## config.mk

```make
export PLATFORM = asap7
export DESIGN_NAME = scs8hd_demux2_reg
export DESIGN_NICKNAME = d
export VERILOG_FILES = /design/src/rtl/scs8hd_stream_pkg.sv /design/src/rtl/scs8hd_demux2_reg_chk.sv /design/src/rtl/scs8hd_demux_fifo.sv /design/src/rtl/scs8hd_demux2_reg.sv
export SDC_FILE = /design/constraint.sdc
export NUM_CORES = 1
export LEC_CHECK = 0
export CORE_MARGIN = 2
export CORE_UTILIZATION = 62
export CORNER = TC
export DETAILED_ROUTE_END_ITERATION = 12
export DONT_BUFFER_PORTS = 1
export PLACE_DENSITY = 0.91
export SLEW_MARGIN = 20
export SYNTH_ARGS = -nofsm -noshare
export SYNTH_HDL_FRONTEND = slang
export SYNTH_SLANG_ARGS = --single-unit
```

## constraint.sdc

```tcl
# times in ps, capacitances in fF
create_clock -name clk -period 250 [get_ports clk]
set_input_delay 0 -clock clk [delete_from_list [all_inputs] [get_ports clk]]
set_output_delay 0 -clock clk [all_outputs]
set_load 1 [all_outputs]
```

## src/rtl/scs8hd_stream_pkg.sv

```systemverilog
// Shared definitions for the scs8hd stream-steering cells.
// It holds the channel indices and the FIFO occupancy width helper.
package scs8hd_stream_pkg;

  localparam bit CH0 = 1'b0;
  localparam bit CH1 = 1'b1;

  // Occupancy counters must hold 0..DEPTH inclusive, hence one extra bit.
  function automatic int count_width(input int depth);
    return $clog2(depth) + 1;
  endfunction

endpackage

```

## src/rtl/scs8hd_demux2_reg_chk.sv

```systemverilog
// Simulation-only observer for the demux: flags a valid word whose route select is unknown.
module scs8hd_demux2_reg_chk (
  input logic clk,
  input logic reset,
  input logic A_valid,
  input logic S
);

  // An unknown select on a valid word cannot be routed; the demux drops the push.
  always @(posedge clk) begin
    if (!reset && A_valid) begin
      assert (!$isunknown(S))
        else $error("scs8hd_demux2_reg: A_valid with unknown S, word not pushed");
    end
  end

endmodule

```

## src/rtl/scs8hd_demux_fifo.sv

```systemverilog
// Per-channel synchronous FIFO for the registered 1:2 demux.
// A push into a full FIFO and a pop from an empty FIFO are both ignored.
module scs8hd_demux_fifo
  import scs8hd_stream_pkg::*;
#(
  parameter int WIDTH = 8,
  parameter int DEPTH = 2,
  localparam int PW = $clog2(DEPTH),
  localparam int CW = count_width(DEPTH)
) (
  input  logic             clk,
  input  logic             reset,
  input  logic             push,
  input  logic [WIDTH-1:0] wdata,
  input  logic             pop,
  output logic [WIDTH-1:0] head,
  output logic [CW-1:0]    count,
  output logic             full,
  output logic             empty
);

  logic [WIDTH-1:0] mem_r [DEPTH];
  logic [PW-1:0]    wr_ptr_r;
  logic [PW-1:0]    rd_ptr_r;
  logic [CW-1:0]    count_r;
  logic             full_s;
  logic             empty_s;
  logic             push_ok_s;
  logic             pop_ok_s;

  // Status flags and qualified push/pop strobes.
  always_comb begin
    full_s    = (count_r == CW'(DEPTH));
    empty_s   = (count_r == {CW{1'b0}});
    push_ok_s = push && !full_s;
    pop_ok_s  = pop && !empty_s;
  end

  // Storage, pointer and occupancy update; reset flushes everything.
  always_ff @(posedge clk) begin
    if (reset) begin
      wr_ptr_r <= {PW{1'b0}};
      rd_ptr_r <= {PW{1'b0}};
      count_r  <= {CW{1'b0}};
      for (int i = 0; i < DEPTH; i++) begin
        mem_r[i] <= {WIDTH{1'b0}};
      end
    end else begin
      if (push_ok_s) begin
        mem_r[wr_ptr_r] <= wdata;
        wr_ptr_r        <= wr_ptr_r + PW'(1);
      end
      if (pop_ok_s) begin
        rd_ptr_r <= rd_ptr_r + PW'(1);
      end
      case ({push_ok_s, pop_ok_s})
        2'b10:   count_r <= count_r + CW'(1);
        2'b01:   count_r <= count_r - CW'(1);
        default: count_r <= count_r;
      endcase
    end
  end

  assign head  = mem_r[rd_ptr_r];
  assign count = count_r;
  assign full  = full_s;
  assign empty = empty_s;

endmodule

```

## src/rtl/scs8hd_demux2_reg.sv

```systemverilog
// Registered 1:2 stream demultiplexer: routes A to X0 or X1 by S, with one FIFO per channel.
module scs8hd_demux2_reg
  import scs8hd_stream_pkg::*;
#(
  parameter int WIDTH = 8,
  parameter int DEPTH = 2,
  localparam int CW = count_width(DEPTH)
) (
`ifdef SC_USE_PG_PIN
  input  logic             vpwr,
  input  logic             vgnd,
  input  logic             vpb,
  input  logic             vnb,
`endif
  input  logic             clk,
  input  logic             reset,
  input  logic [WIDTH-1:0] A,
  input  logic             A_valid,
  output logic             A_ready,
  input  logic             S,
  output logic [WIDTH-1:0] X0,
  output logic             X0_valid,
  input  logic             X0_ready,
  output logic [WIDTH-1:0] X1,
  output logic             X1_valid,
  input  logic             X1_ready,
  output logic [CW-1:0]    X0_count,
  output logic [CW-1:0]    X1_count
);

  logic [1:0]       push_s;
  logic [1:0]       pop_s;
  logic [1:0]       full_s;
  logic [1:0]       empty_s;
  logic [WIDTH-1:0] head0_s;
  logic [WIDTH-1:0] head1_s;
  logic             a_ready_s;

  // Ready depends only on S and the registered fill state, never on the consumers.
  always_comb begin
    a_ready_s = 1'b0;
    push_s    = 2'b00;
    case (S)
      1'b0:    a_ready_s = !reset && !full_s[CH0];
      1'b1:    a_ready_s = !reset && !full_s[CH1];
      default: a_ready_s = 1'b0;
    endcase
    if (A_valid && a_ready_s) begin
      case (S)
        1'b0:    push_s[CH0] = 1'b1;
        1'b1:    push_s[CH1] = 1'b1;
        default: push_s      = 2'b00;
      endcase
    end else begin
      push_s = 2'b00;
    end
  end

  // Pops are only honoured for a channel that is presenting a word.
  always_comb begin
    pop_s[CH0] = X0_ready && !empty_s[CH0];
    pop_s[CH1] = X1_ready && !empty_s[CH1];
  end

  scs8hd_demux_fifo #(
    .WIDTH (WIDTH),
    .DEPTH (DEPTH)
  ) u_fifo0 (
    .clk   (clk),
    .reset (reset),
    .push  (push_s[CH0]),
    .wdata (A),
    .pop   (pop_s[CH0]),
    .head  (head0_s),
    .count (X0_count),
    .full  (full_s[CH0]),
    .empty (empty_s[CH0])
  );

  scs8hd_demux_fifo #(
    .WIDTH (WIDTH),
    .DEPTH (DEPTH)
  ) u_fifo1 (
    .clk   (clk),
    .reset (reset),
    .push  (push_s[CH1]),
    .wdata (A),
    .pop   (pop_s[CH1]),
    .head  (head1_s),
    .count (X1_count),
    .full  (full_s[CH1]),
    .empty (empty_s[CH1])
  );

  // Outputs read straight from FIFO registers; stale heads are masked to zero.
  always_comb begin
    A_ready  = a_ready_s;
    X0_valid = !empty_s[CH0];
    X1_valid = !empty_s[CH1];
    if (empty_s[CH0]) begin
      X0 = {WIDTH{1'b0}};
    end else begin
      X0 = head0_s;
    end
    if (empty_s[CH1]) begin
      X1 = {WIDTH{1'b0}};
    end else begin
      X1 = head1_s;
    end
  end

`ifndef functional
  scs8hd_demux2_reg_chk u_chk (
    .clk     (clk),
    .reset   (reset),
    .A_valid (A_valid),
    .S       (S)
  );
`endif

endmodule

```

# Yosys cells after proc, flatten, opt, wreduce, memory -nomap -nowiden
# Memory sizes are Yosys's and may differ from the RTL's. A register that Yosys moved wholly into a read port is not among the register bits.
# Index checks and enable logic that the tools add are counted.
# W data, S select, Z words.
classes:
  eq_ne: 6
  bitwise_logic: 1
  n_addsub: 8
  n_reduce_logical: 20
  muxes: 26
op_table:
  columns: ["operator", "n"]
  rows:
  - ["$mux W8", 4]
  - ["$mux W1", 18]
  - ["$reduce_or A8 Y1", 2]
  - ["$logic_and A1 B1 Y1", 9]
  - ["$eq A2 B2 Y1 const B", 4]
  - ["$pmux W2 S2", 2]
  - ["$logic_not A1 Y1", 5]
  - ["$add A1 B1 Y1 const B", 4]
  - ["$add A2 B1 Y2 const B", 2]
  - ["$eq A2 B1 Y1 const B", 2]
  - ["$logic_not A2 Y1", 2]
  - ["$reduce_bool A2 Y1", 2]
  - ["$sub A2 B1 Y2 const B", 2]
  - ["$mux W2", 1]
  - ["$pmux W1 S2", 1]
  - ["$not A1 Y1", 1]
word_totals:
  elab_cells: 69
  output_inout_bits: 23
  ram_bits: 32
  n_memories: 2
  inputBits: 14
  register_bits: 8
mem_list:
  columns: ["memory", "words", "word_bits", "rd", "rd_ports_with_merged_regs", "write_ports", "line", "source"]
  rows:
  - ["u_fifo0.mem_r", 2, 8, 1, 1, 2, "scs8hd_demux_fifo.sv:22", "logic [WIDTH-1:0] mem_r [DEPTH];"]
  - ["u_fifo1.mem_r", 2, 8, 1, 1, 2, "scs8hd_demux_fifo.sv:22", null]

# Depth between registers and ports, before layout
# Gate-level depths: netlist (run 1).
logic_depth:
  depth_word: 12
  ltp_mapped: 6
  depth_no_buf: 4

# Cells and area by module
# Synthesis (run 1) repeated with hierarchy kept, for this count alone.
hier_totals:
  cells_unflattened: 234
  hier_area_um2: 28.985
modules_own_cells:
  columns: ["mod", "n_inst", "area_per_inst_um2", "cells_per_inst", "seq_area_each_um2"]
  rows:
  - ["scs8hd_demux_fifo", 2, 13.341, 103, 6.124]
  - ["scs8hd_demux2_reg", 1, 2.304, 28, 0.000]

# Worst setup path after synthesis (run 1)
# Ideal clock, no wire load.
synth_timing:
  kind: "reg-to-reg"
  start: "register u_fifo1.count_r[1], in the netlist u_fifo1.count[1]"
  end: "memory u_fifo1.mem_r[0][0]"
  path_buffers: 1
  setup_slack_ps: 34.8
  t_required_ps: 229.9
  synth_period_minus_slack_ps: 215.2
  stages_incl_launch_ff: 6
  arrival_time_ps: 195.1
  setup_ps: 20.1
  cell_sequence: "DFFHQNx1 INVx3 NAND2x2 BUFx2 AND3x1 AO21x1"
synth_lines:
  columns: ["item", "line", "source"]
  rows:
  - ["from (decl)", "scs8hd_demux_fifo.sv:25", "logic [CW-1:0] count_r;"]
  - ["from (signal assigned)", "scs8hd_demux_fifo.sv:44", "count_r <= {CW{1'b0}};"]
  - ["from (signal assigned)", "scs8hd_demux_fifo.sv:57", "2'b10: count_r <= count_r + CW'(1);"]
  - ["from (signal assigned)", "scs8hd_demux_fifo.sv:58", "2'b01: count_r <= count_r - CW'(1);"]
  - ["to (decl)", "scs8hd_demux_fifo.sv:22", null]

# Worst setup path in the final report (run 1)
layout_timing:
  start: "register u_fifo1.count_r[1], in the netlist u_fifo1.count[1]"
  end: "output port X1[1]"
layout_via:
  elab_chain_len: 2
layout_lines:
  columns: ["item", "line", "source"]
  rows:
  - ["$logic_not A2 Y1", "scs8hd_demux_fifo.sv:34", "empty_s = (count_r == {CW{1'b0}});"]
  - ["$mux W8", "scs8hd_demux2_reg.sv:105", "if (empty_s[CH1]) begin"]
  - ["to (decl)", "scs8hd_demux2_reg.sv:24", "output logic [WIDTH-1:0] X1,"]
# Every way passes these cells.

==> impl_metrics.env, run 1 <==
export IMPL_clkLatencyLatePin_ps=53
export IMPL_violations="negative hold slack"
export IMPL_grt_pass1_wl_um=1020
export IMPL_placementRows=25
export IMPL_crit_path_max_incr_delay_ps=68
export IMPL_design_die_area_um2=125
export IMPL_num_io_pins=37
export IMPL_final_nets=318
export IMPL_dr_total_vias=2416
export IMPL_total_negative_setup_slacks_ps=0
export IMPL_crit_path_start_kind="register"
export IMPL_number_of_nets_with_antenna_violations_after_detailed_routing=0
export IMPL_floorplan_die_height_um=11.2
export IMPL_fin_hold_ws_ps=-0.151
export IMPL_via_count_of_the_first_global_routing_pass=2227
export IMPL_final_replace_weighted_congestion=0.534
export IMPL_clock_tree_from_tritoncts="done"
export IMPL_die_x_um=11.2
export IMPL_synth_top_area_cells="DFFHQNx1_ASAP7_75t_R, AND3x1_ASAP7_75t_R, AO21x1_ASAP7_75t_R"
export IMPL_period_needed_ps=239
export IMPL_critical_path_class="register to output port"
export IMPL_first_pass_iters=3
export IMPL_syn_area_um2=31.8
export IMPL_hpwlAfterDp_um=416
export IMPL_timing_final_max_slew_violations=0
export IMPL_relSlewSlack_pct=53.2
export IMPL_grt_setup_unrepaired="false"
export IMPL_post_synthesis_mean_instance_area_um2=0.120
export IMPL_synthesized_nets=278
export IMPL_yosys_cell_count_top_type="DFFHQNx1_ASAP7_75t_R"
export IMPL_ir_drop_mv=3.22
export IMPL_cts_reportedPaths_clkPinSlew_ps=43
export IMPL_cts_root_buf="BUFx2_ASAP7_75t_R"
export IMPL_initialDrtViolationCount=65
export IMPL_cts_max_level=2
export IMPL_wire_per_inst_um=1.76
export IMPL_grt_overflow_total=0
export IMPL_cp_data_arrival_time_ps=239
export IMPL_ys_ff_latch=42
export IMPL_synth_top_cell_area_share_pct=38.5
export IMPL_p_leak_nw=33.4
export IMPL_floorplan_core_area_um2=47.7
export IMPL_setup_viol_count_final=0
export IMPL_layout_filler_cells=236
export IMPL_antennaDiodeCount=0
export IMPL_final_hold_viol_count=1
export IMPL_crit_slowest_cell="DFFHQNx1_ASAP7_75t_R"
export IMPL_yosys_most_used_dff="DFFHQNx1_ASAP7_75t_R"
export IMPL_drive_above_1_share_pct=33.1
export IMPL_timing_critical_path_cells="BUFx3 > NAND2x1 > BUFx3 > OA211x2"
export IMPL_max_clock_path_buffers=2
export IMPL_synth_seq_area_share_pct=38.5
export IMPL_layout_core_utilization_pct=75.5
export IMPL_global_route_usage_total_pct=6.19
export IMPL_start_util_pct=66.6
export IMPL_yosysTopAreaCell="DFFHQNx1_ASAP7_75t_R"
export IMPL_nature_of_the_critical_path_endpoint="output port"
export IMPL_count_of_buffers_inserted_at_the_top_level_ports=0
export IMPL_areaGrowthSynthToFinish_pct=13.5
export IMPL_yosysWarningCount=1
export IMPL_synth_cell_types=23
export IMPL_vias_per_cell=6.81
export IMPL_number_of_buffers_added_by_the_clock_tree_synthesis_step=5
export IMPL_outcome="complete, but fails checks"
export IMPL_async_flop_share_pct=0
export IMPL_worst_pin_slew_ps=150
export IMPL_cell_count_after_synthesis=264
export IMPL_finalClockSkew_ps=3.66
export IMPL_final_period_utilization_pct=95.5
export IMPL_cp_required_ps=250
export IMPL_hold_class="primary input to register"
export IMPL_cpMostUsedCell="BUFx3_ASAP7_75t_R"
export IMPL_crit_path_max_delay_family="flip-flops"
export IMPL_route_detailed_drc=0
export IMPL_grt_max_degree=36
export IMPL_max_freq_mhz=4190
export IMPL_maxCapViolations=0
export IMPL_wl_um=626
export IMPL_total_power_uw=375
export IMPL_worstPathMaxFanout=9
export IMPL_crit_buf_inv=2
export IMPL_power_density_mw_per_mm2=10400
export IMPL_post_synth_top_cells="DFFHQNx1_ASAP7_75t_R, AND3x1_ASAP7_75t_R, AO21x1_ASAP7_75t_R"
export IMPL_cts_sinks=42
cell type report:
class / count / area [um^2] / area share (%)
Clock buffer: 6 / 0.481 / 1.33
Multi-Input combinational cell: 175 / 16.5 / 45.6
Tap cell: 50 / 1.46 / 4.04
Sequential cell: 42 / 12.2 / 34.0
Inverter: 26 / 1.24 / 3.44
Clock inverter: 2 / 0.146 / 0.404
Timing Repair Buffer: 54 / 4.04 / 11.2
placed cells by master, fill, tap and decap left out:
cell type | Yosys | layout
NAND2x1_ASAP7_75t_R | 21 | 21
AND4x1_ASAP7_75t_R | 2 | 2
INVx3_ASAP7_75t_R | 2 | 4
OA211x2_ASAP7_75t_R | 21 | 21
OAI21x1_ASAP7_75t_R | 1 | 1
OR2x2_ASAP7_75t_R | 1 | 1
AOI21x1_ASAP7_75t_R | 4 | 4
OR3x1_ASAP7_75t_R | 5 | 5
DFFHQNx1_ASAP7_75t_R | 42 | 42
INVx1_ASAP7_75t_R | 21 | 21
BUFx2_ASAP7_75t_R | 14 | 52
INVx2_ASAP7_75t_R | 3 | 3
AND3x2_ASAP7_75t_R | 1 | 1
AND2x2_ASAP7_75t_R | 1 | 1
NOR2x1_ASAP7_75t_R | 34 | 34
OA21x2_ASAP7_75t_R | 6 | 6
BUFx4f_ASAP7_75t_R | 1 | 1
AO21x1_ASAP7_75t_R | 36 | 36
BUFx3_ASAP7_75t_R | 3 | 7
AND3x1_ASAP7_75t_R | 36 | 36
NAND2x2_ASAP7_75t_R | 4 | 4
OR4x1_ASAP7_75t_R | 2 | 2
worst reg2reg max path: stages (launching register included):
cell	delay (ps)
DFFHQNx1_ASAP7_75t_R	67
INVx3_ASAP7_75t_R	15
OA211x2_ASAP7_75t_R	49
BUFx3_ASAP7_75t_R	37
AND3x1_ASAP7_75t_R	27
BUFx2_ASAP7_75t_R	18
AO21x1_ASAP7_75t_R	14
final timing paths:
kind | start | endpoint | slack, ps | cells past startpoint
worst max-delay path | u_fifo1.count[1] | X1[1] | 11 | 4
worst max register to register | u_fifo0.count[0] | u_fifo0.mem_r[0][7] | 12 | 6
worst min-delay path | A_valid | u_fifo1.mem_r[1][2] | -0.2 | 3
worst min register to register | u_fifo0.mem_r[1][0] | u_fifo0.mem_r[1][0] | 72 | 2
repair_timing:
action                                  in CTS  in global routing
endpoints found under the hold margin       42                  0
hold buffers                                48                  0
endpoints found under the setup margin       0                  2
setup buffers                                0                  0
resized for setup                            0                  1
logic make-up after synthesis:
group                  synth area share (%)
buffers and inverters                  9.68
DFF                                    38.5
AOI/OAI and AO/OA                      21.4
and+or+nand+nor                        30.4
per-stage QoR:
step	hold WS (ps)	worst slack, ps	cells	area [um^2]
after floorplan	11.7	34.8	264	31.8
after global placement	-1.59	34.6	299	31.9
final	-0.151	11.2	355	36.1
after detailed placement	-0.999	30.5	299	31.9
after global routing	0.647	2.57	355	36.1
after CTS	0.0391	4.87	355	36.1
power breakdown:
part / internal (mW) / switching, mW / total [mW]
combinational: 0.0291 / 0.0305 / 0.0596
clock: 0.0311 / 0.0662 / 0.0973
sequential: 0.208 / 0.00965 / 0.218
sequential cells by signal, indices dropped and copies added (netlist names), named ones only:
register,flops
u_fifo0.wr_ptr_r,1
u_fifo1.count,2
u_fifo1.wr_ptr_r,1
u_fifo1.mem_r,16
u_fifo0.count,2
u_fifo0.mem_r,16
u_fifo0.rd_ptr_r,1
u_fifo1.rd_ptr_r,1
layer usage:
metal	up-vias	GRT usage (%)	wire length [um]
M1	963	-	-
M3	155	12.9	313
M2	1278	12.9	225
M6	0	0	0
M7	-	0	0
M4	20	2.59	70
M5	0	1.40	17
Note: power is estimated with default switching activity, not from simulation.
==> run 2: changes to the inputs <==
- BUFFER_PORTS_ARGS: unset -> -buffer_cell BUFx4_ASAP7_75t_R
- CORE_UTILIZATION: 62 -> 57
- DONT_BUFFER_PORTS: 1 -> unset
- MAX_ROUTING_LAYER: unset -> M5
- PLACE_DENSITY: 0.91 -> 0.92
==> impl_metrics.env, run 2 (synthesis gave the netlist of run 1 again) <==
export IMPL_areaGrowthSynthToFinish_pct=22.4
export IMPL_count_of_buffers_inserted_at_the_top_level_ports=36
export IMPL_floorplan_die_height_um=11.5
export IMPL_worstPathMaxFanout=11
export IMPL_grt_pass1_wl_um=1010
export IMPL_setup_viol_count_final=0
export IMPL_layout_core_utilization_pct=72.1
export IMPL_vias_per_cell=6.43
export IMPL_dr_total_vias=2424
export IMPL_cts_reportedPaths_clkPinSlew_ps=37
export IMPL_floorplan_core_area_um2=53.9
export IMPL_critical_path_class="register to output port"
export IMPL_cts_sinks=42
export IMPL_grt_max_degree=34
export IMPL_placement_setup_worst_slack_ps=26.6
export IMPL_global_route_usage_total_pct=7.43
export IMPL_wire_per_inst_um=1.66
export IMPL_total_power_uw=399
export IMPL_outcome="finished, final reports clean"
export IMPL_most_crowded_layer_gr="M2"
export IMPL_antennaDiodeCount=0
export IMPL_final_replace_weighted_congestion=0.604
export IMPL_number_of_nets_with_antenna_violations_after_detailed_routing=0
export IMPL_max_clock_path_buffers=2
export IMPL_die_x_um=11.5
export IMPL_nature_of_the_critical_path_endpoint="output port"
export IMPL_post_route_worst_setup_slack_ps=11.4
export IMPL_final_nets=336
export IMPL_worst_pin_slew_ps=147
export IMPL_crit_path_start_kind="register"
export IMPL_power_density_mw_per_mm2=10300
export IMPL_number_of_buffers_added_by_the_clock_tree_synthesis_step=5
export IMPL_hpwlAfterDp_um=435
export IMPL_finalClockSkew_ps=3.73
export IMPL_reg_largest_list="u_fifo0.mem_r (16), u_fifo1.mem_r (16)"
export IMPL_period_needed_ps=239
export IMPL_clkLatencyLatePin_ps=54
export IMPL_num_io_pins=37
export IMPL_groute_layer_m4_usage_pct=2.12
export IMPL_design_die_area_um2=131
export IMPL_ir_drop_mv=3.01
export IMPL_placementRows=27
export IMPL_hold_class="primary input to register"
export IMPL_m3_grt_util_pct=11.6
export IMPL_route_detailed_drc=0
export IMPL_first_pass_iters=3
export IMPL_wl_um=627
export IMPL_grt_overflow_total=0
export IMPL_p_leak_nw=38.4
export IMPL_maxCapViolations=0
export IMPL_initialDrtViolationCount=34
export IMPL_timing_final_max_slew_violations=0
export IMPL_start_util_pct=58.9
export IMPL_dpl_cell_count=337
export IMPL_layout_cells_most_common="DFFHQNx1_ASAP7_75t_R"
export IMPL_cp_required_ps=250
export IMPL_cts_root_buf="BUFx2_ASAP7_75t_R"
export IMPL_relSlewSlack_pct=53.9
export IMPL_cp_data_arrival_time_ps=239
export IMPL_final_cell_mix="DFFHQNx1_ASAP7_75t_R, AND3x1_ASAP7_75t_R, AO21x1_ASAP7_75t_R, BUFx4_ASAP7_75t_R, BUFx2_ASAP7_75t_R"
export IMPL_final_period_utilization_pct=95.4
export IMPL_layoutNonFillerInstCount=377
export IMPL_drive_above_1_share_pct=38.4
export IMPL_cts_max_level=2
export IMPL_via_count_of_the_first_global_routing_pass=2229
export IMPL_global_route_track_usage_on_m2_pct=12.1
export IMPL_final_hold_viol_count=0
export IMPL_max_freq_mhz=4190
export IMPL_total_negative_setup_slacks_ps=0
export IMPL_grt_setup_unrepaired="false"
export IMPL_clock_tree_from_tritoncts="done"
## run 2: changes by cell type in the layout (fill, tap and decap cells not counted)
cell,previous run,this run
NAND2x1_ASAP7_75t_R,21,19
BUFx10_ASAP7_75t_R,0,1
NAND2x2_ASAP7_75t_R,4,6
BUFx3_ASAP7_75t_R,7,6
BUFx4_ASAP7_75t_R,0,36
BUFx2_ASAP7_75t_R,52,35
DFFHQNx1_ASAP7_75t_R,42,39
DFFHQNx2_ASAP7_75t_R,0,3
INVx3_ASAP7_75t_R,4,2
BUFx6f_ASAP7_75t_R,0,1
## run 2: layer usage
layer	routed length [um]	share of wire, %
M4	56	8.9
M6	0	0
M3	309	49
M5	19	3.0
M7	0	0
M2	242	39
## run 2: per-stage QoR
step / hold slack (ps) / instance area (um^2)
global route: 0.115 / 38.9
detailed placement: 22.4 / 35.5
finish: 2.70 / 38.9
floorplan: 11.7 / 31.8
global placement: 21.9 / 35.5
CTS: 0.0986 / 38.1
## run 2: cell type report
type,count,area (um^2)
multi-input cells,175,16.6
fillers,266,15.0
flip-flops and latches,42,12.3
repair buffers,72,6.46
well taps,54,1.57
inverters,26,1.24
clock buffers,8,0.758
## run 2: final timing paths
check | to | cells past startpoint | startpoint | slack [ps]
setup / recovery | X0[6] | 4 | u_fifo0.count[0] | 11
hold / removal | u_fifo0.mem_r[1][6] | 4 | A[6] | 3
setup reg to reg | u_fifo0.wr_ptr_r | 5 | u_fifo0.count[0] | 13
hold reg to reg | register | 2 | u_fifo1.rd_ptr_r | 71
## run 2: worst max-delay path: stages, from the launching register on
cell,delay [ps]
DFFHQNx1_ASAP7_75t_R,62
BUFx3_ASAP7_75t_R,28
NAND2x2_ASAP7_75t_R,21
OA211x2_ASAP7_75t_R,45
BUFx4_ASAP7_75t_R,27
## run 2: power breakdown
part           switching [mW]  internal, mW  total [mW]
Clock                  0.0620        0.0482       0.110
Sequential            0.00778         0.208       0.216
Combinational          0.0341        0.0381      0.0723
Total                   0.104         0.295       0.399
## run 2: what timing repair did
| item | 4_1_cts | 5_1_grt |
|---|---|---|
| hold buffers | 22 | 7 |
| endpoints found under the setup margin | 17 | 9 |
| gates resized for setup | 5 | 0 |
| setup buffers | 0 | 3 |
| hold endpoints to repair | 40 | 14 |
==> run 3: changes to the inputs <==
- CORE_ASPECT_RATIO: unset -> 2
- CORE_UTILIZATION: 57 -> 52
- PLACE_DENSITY: 0.92 -> 0.89
- clock period: 250 -> 200 ps (I/O delays scaled with it)
==> impl_metrics.env, run 3 (synthesis gave the netlist of run 1 again) <==
export IMPL_outcome="complete, but fails checks"
export IMPL_violations="negative setup slack"
export IMPL_grt_overflow_total=0
export IMPL_clock_tree_from_tritoncts="done"
export IMPL_internal_power_uw=453
export IMPL_global_route_usage_total_pct=7.67
export IMPL_count_of_buffers_inserted_at_the_top_level_ports=36
export IMPL_number_of_buffers_added_by_the_clock_tree_synthesis_step=5
export IMPL_max_clock_path_buffers=2
export IMPL_clkLatencyLatePin_ps=57
export IMPL_pwr_share_clk_pct=35.1
export IMPL_grt_setup_unrepaired="true"
export IMPL_layout_filler_cells=289
export IMPL_setup_viol_count_final=56
export IMPL_net_switching_power_uw=145
export IMPL_max_freq_mhz=4330
export IMPL_grt_max_degree=34
export IMPL_seq_power_share_pct=44.9
export IMPL_post_dp_cell_area_um2=37.6
export IMPL_combinationalPowerShare_pct=20.0
export IMPL_timing_final_max_slew_violations=0
export IMPL_cts_max_level=2
export IMPL_die_x_um=9.53
export IMPL_period_needed_ps=231
export IMPL_cp_required_ps=246
export IMPL_final_period_utilization_pct=115
export IMPL_cts_root_buf="BUFx4_ASAP7_75t_R"
export IMPL_design_die_area_um2=143
export IMPL_cts_sinks=42
export IMPL_final_nets=360
export IMPL_drive_above_1_share_pct=42.7
export IMPL_route_detailed_drc=0
export IMPL_p_sw_share_pct=24.2
export IMPL_cp_data_arrival_time_ps=277
export IMPL_p_leak_nw=49.9
export IMPL_crit_path_start_kind="register"
export IMPL_placement_setup_worst_slack_ps=-10.5
export IMPL_power_density_mw_per_mm2=13400
export IMPL_cts_reportedPaths_clkPinSlew_ps=25
export IMPL_number_of_nets_with_antenna_violations_after_detailed_routing=0
export IMPL_floorplan_core_area_um2=58.9
export IMPL_placementRows=40
export IMPL_start_util_pct=54.0
export IMPL_num_io_pins=37
export IMPL_vias_per_cell=5.95
export IMPL_first_pass_iters=4
export IMPL_hold_class="primary input to register"
export IMPL_via_count_of_the_first_global_routing_pass=2367
export IMPL_nature_of_the_critical_path_endpoint="register"
export IMPL_grt_pass1_wl_um=1110
export IMPL_wire_per_inst_um=1.66
export IMPL_crit_slowest_cell="DFFHQNx1_ASAP7_75t_R"
export IMPL_crit_path_max_incr_delay_ps=58
export IMPL_antennaDiodeCount=0
export IMPL_final_cell_mix="DFFHQNx1_ASAP7_75t_R, BUFx6f_ASAP7_75t_R, AND3x1_ASAP7_75t_R, AO21x1_ASAP7_75t_R, NOR2x1_ASAP7_75t_R"
export IMPL_initialDrtViolationCount=46
export IMPL_finish_instance_area_um2=44.6
export IMPL_maxCapViolations=0
export IMPL_areaGrowthSynthToFinish_pct=40.2
export IMPL_final_hold_viol_count=0
export IMPL_hpwlAfterDp_um=476
export IMPL_reg_largest_list="u_fifo0.mem_r (16), u_fifo1.mem_r (16)"
export IMPL_final_replace_weighted_congestion=0.567
export IMPL_worst_pin_slew_ps=125
export IMPL_dr_total_vias=2542
export IMPL_worstPathMaxFanout=7
export IMPL_relSlewSlack_pct=60.9
export IMPL_wl_um=707
export IMPL_post_route_worst_setup_slack_ps=-30.8
export IMPL_floorplan_die_height_um=15.1
export IMPL_timing_critical_path_cells="BUFx3 > BUFx3 > BUFx6f > NAND2x2 > BUFx6f > AND3x1 > AO21x1"
export IMPL_critical_path_class="register to register"
export IMPL_ir_drop_mv=9.26
export IMPL_finalClockSkew_ps=2.80
[run 3: timing repair]
action	4_1_cts	5_1_grt
cloned	1	2
hold buffers	16	6
setup endpoints to repair	36	53
gates resized for setup	46	28
pin swaps	13	9
setup buffers	12	6
endpoints found under the hold margin	40	10
[run 3: per-layer routing]
| layer | vias to the layer above | track usage, % | wire length [um] |
|---|---|---|---|
| M7 | - | - | 0 |
| M6 | 0 | - | 0 |
| M5 | 0 | 2.02 | 19 |
| M4 | 20 | 1.86 | 59 |
| M3 | 126 | 13.2 | 398 |
| M2 | 1348 | 11.2 | 230 |
| M1 | 1048 | - | - |
[run 3: through the flow]
step / utilization (%) / hold WS (ps) / setup TNS, ps / power (mW) / std cells
floorplan: - / 11.7 / -6.74 / 0.340 / 264
global placement: 63.9 / 21.8 / -50.4 / 0.365 / 376
detailed placement: 63.9 / 21.6 / -93.4 / 0.366 / 376
CTS: 72.1 / 0.0429 / -635 / 0.585 / 413
global route: 75.6 / 0.316 / -1369 / 0.611 / 427
finish: 75.6 / 0.880 / -1045 / 0.598 / 427
[run 3: path summary, 6_finish.rpt]
path | from | endpoint | slack (ps) | cells past startpoint
max | u_fifo1.count[0] | u_fifo1.mem_r[0][5] | -31 | 7
min | A_valid | u_fifo0.count[1] | 0.9 | 4
max reg2reg | u_fifo1.count[0] | u_fifo1.mem_r[0][5] | -31 | 7
min reg2reg | u_fifo0.mem_r[1][5] | u_fifo0.mem_r[1][5] | 73 | 2
[run 3: power groups by stage]
stage,Sequential (mW),Clock (mW),Combinational [mW]
3_3_place_gp,0.280,0,0.0853
6_report,0.268,0.210,0.119
4_1_cts,0.268,0.210,0.106
5_1_grt,0.269,0.218,0.124
3_5_place_dp,0.280,0,0.0864
2_1_floorplan,0.278,0,0.0620
[run 3: critical path: cells and delay by family (launching register included)]
| family | cells | cell delay [ps] |
|---|---|---|
| flip-flops | 1 | 58 |
| AO/OA/AOI/OAI | 1 | 18 |
| AND/OR/NAND/NOR | 2 | 52 |
| buffers and inverters | 4 | 89 |
[run 3: area by class of cell]
class | instances | area [um^2] | share of cell area (%)
well taps | 80 | 2.33 | 5.24
inverters | 26 | 1.28 | 2.88
flip-flops and latches | 42 | 12.3 | 27.5
clock buffers | 8 | 1.27 | 2.85
repair buffers | 95 | 10.6 | 23.9
multi-input cells | 176 | 16.8 | 37.7
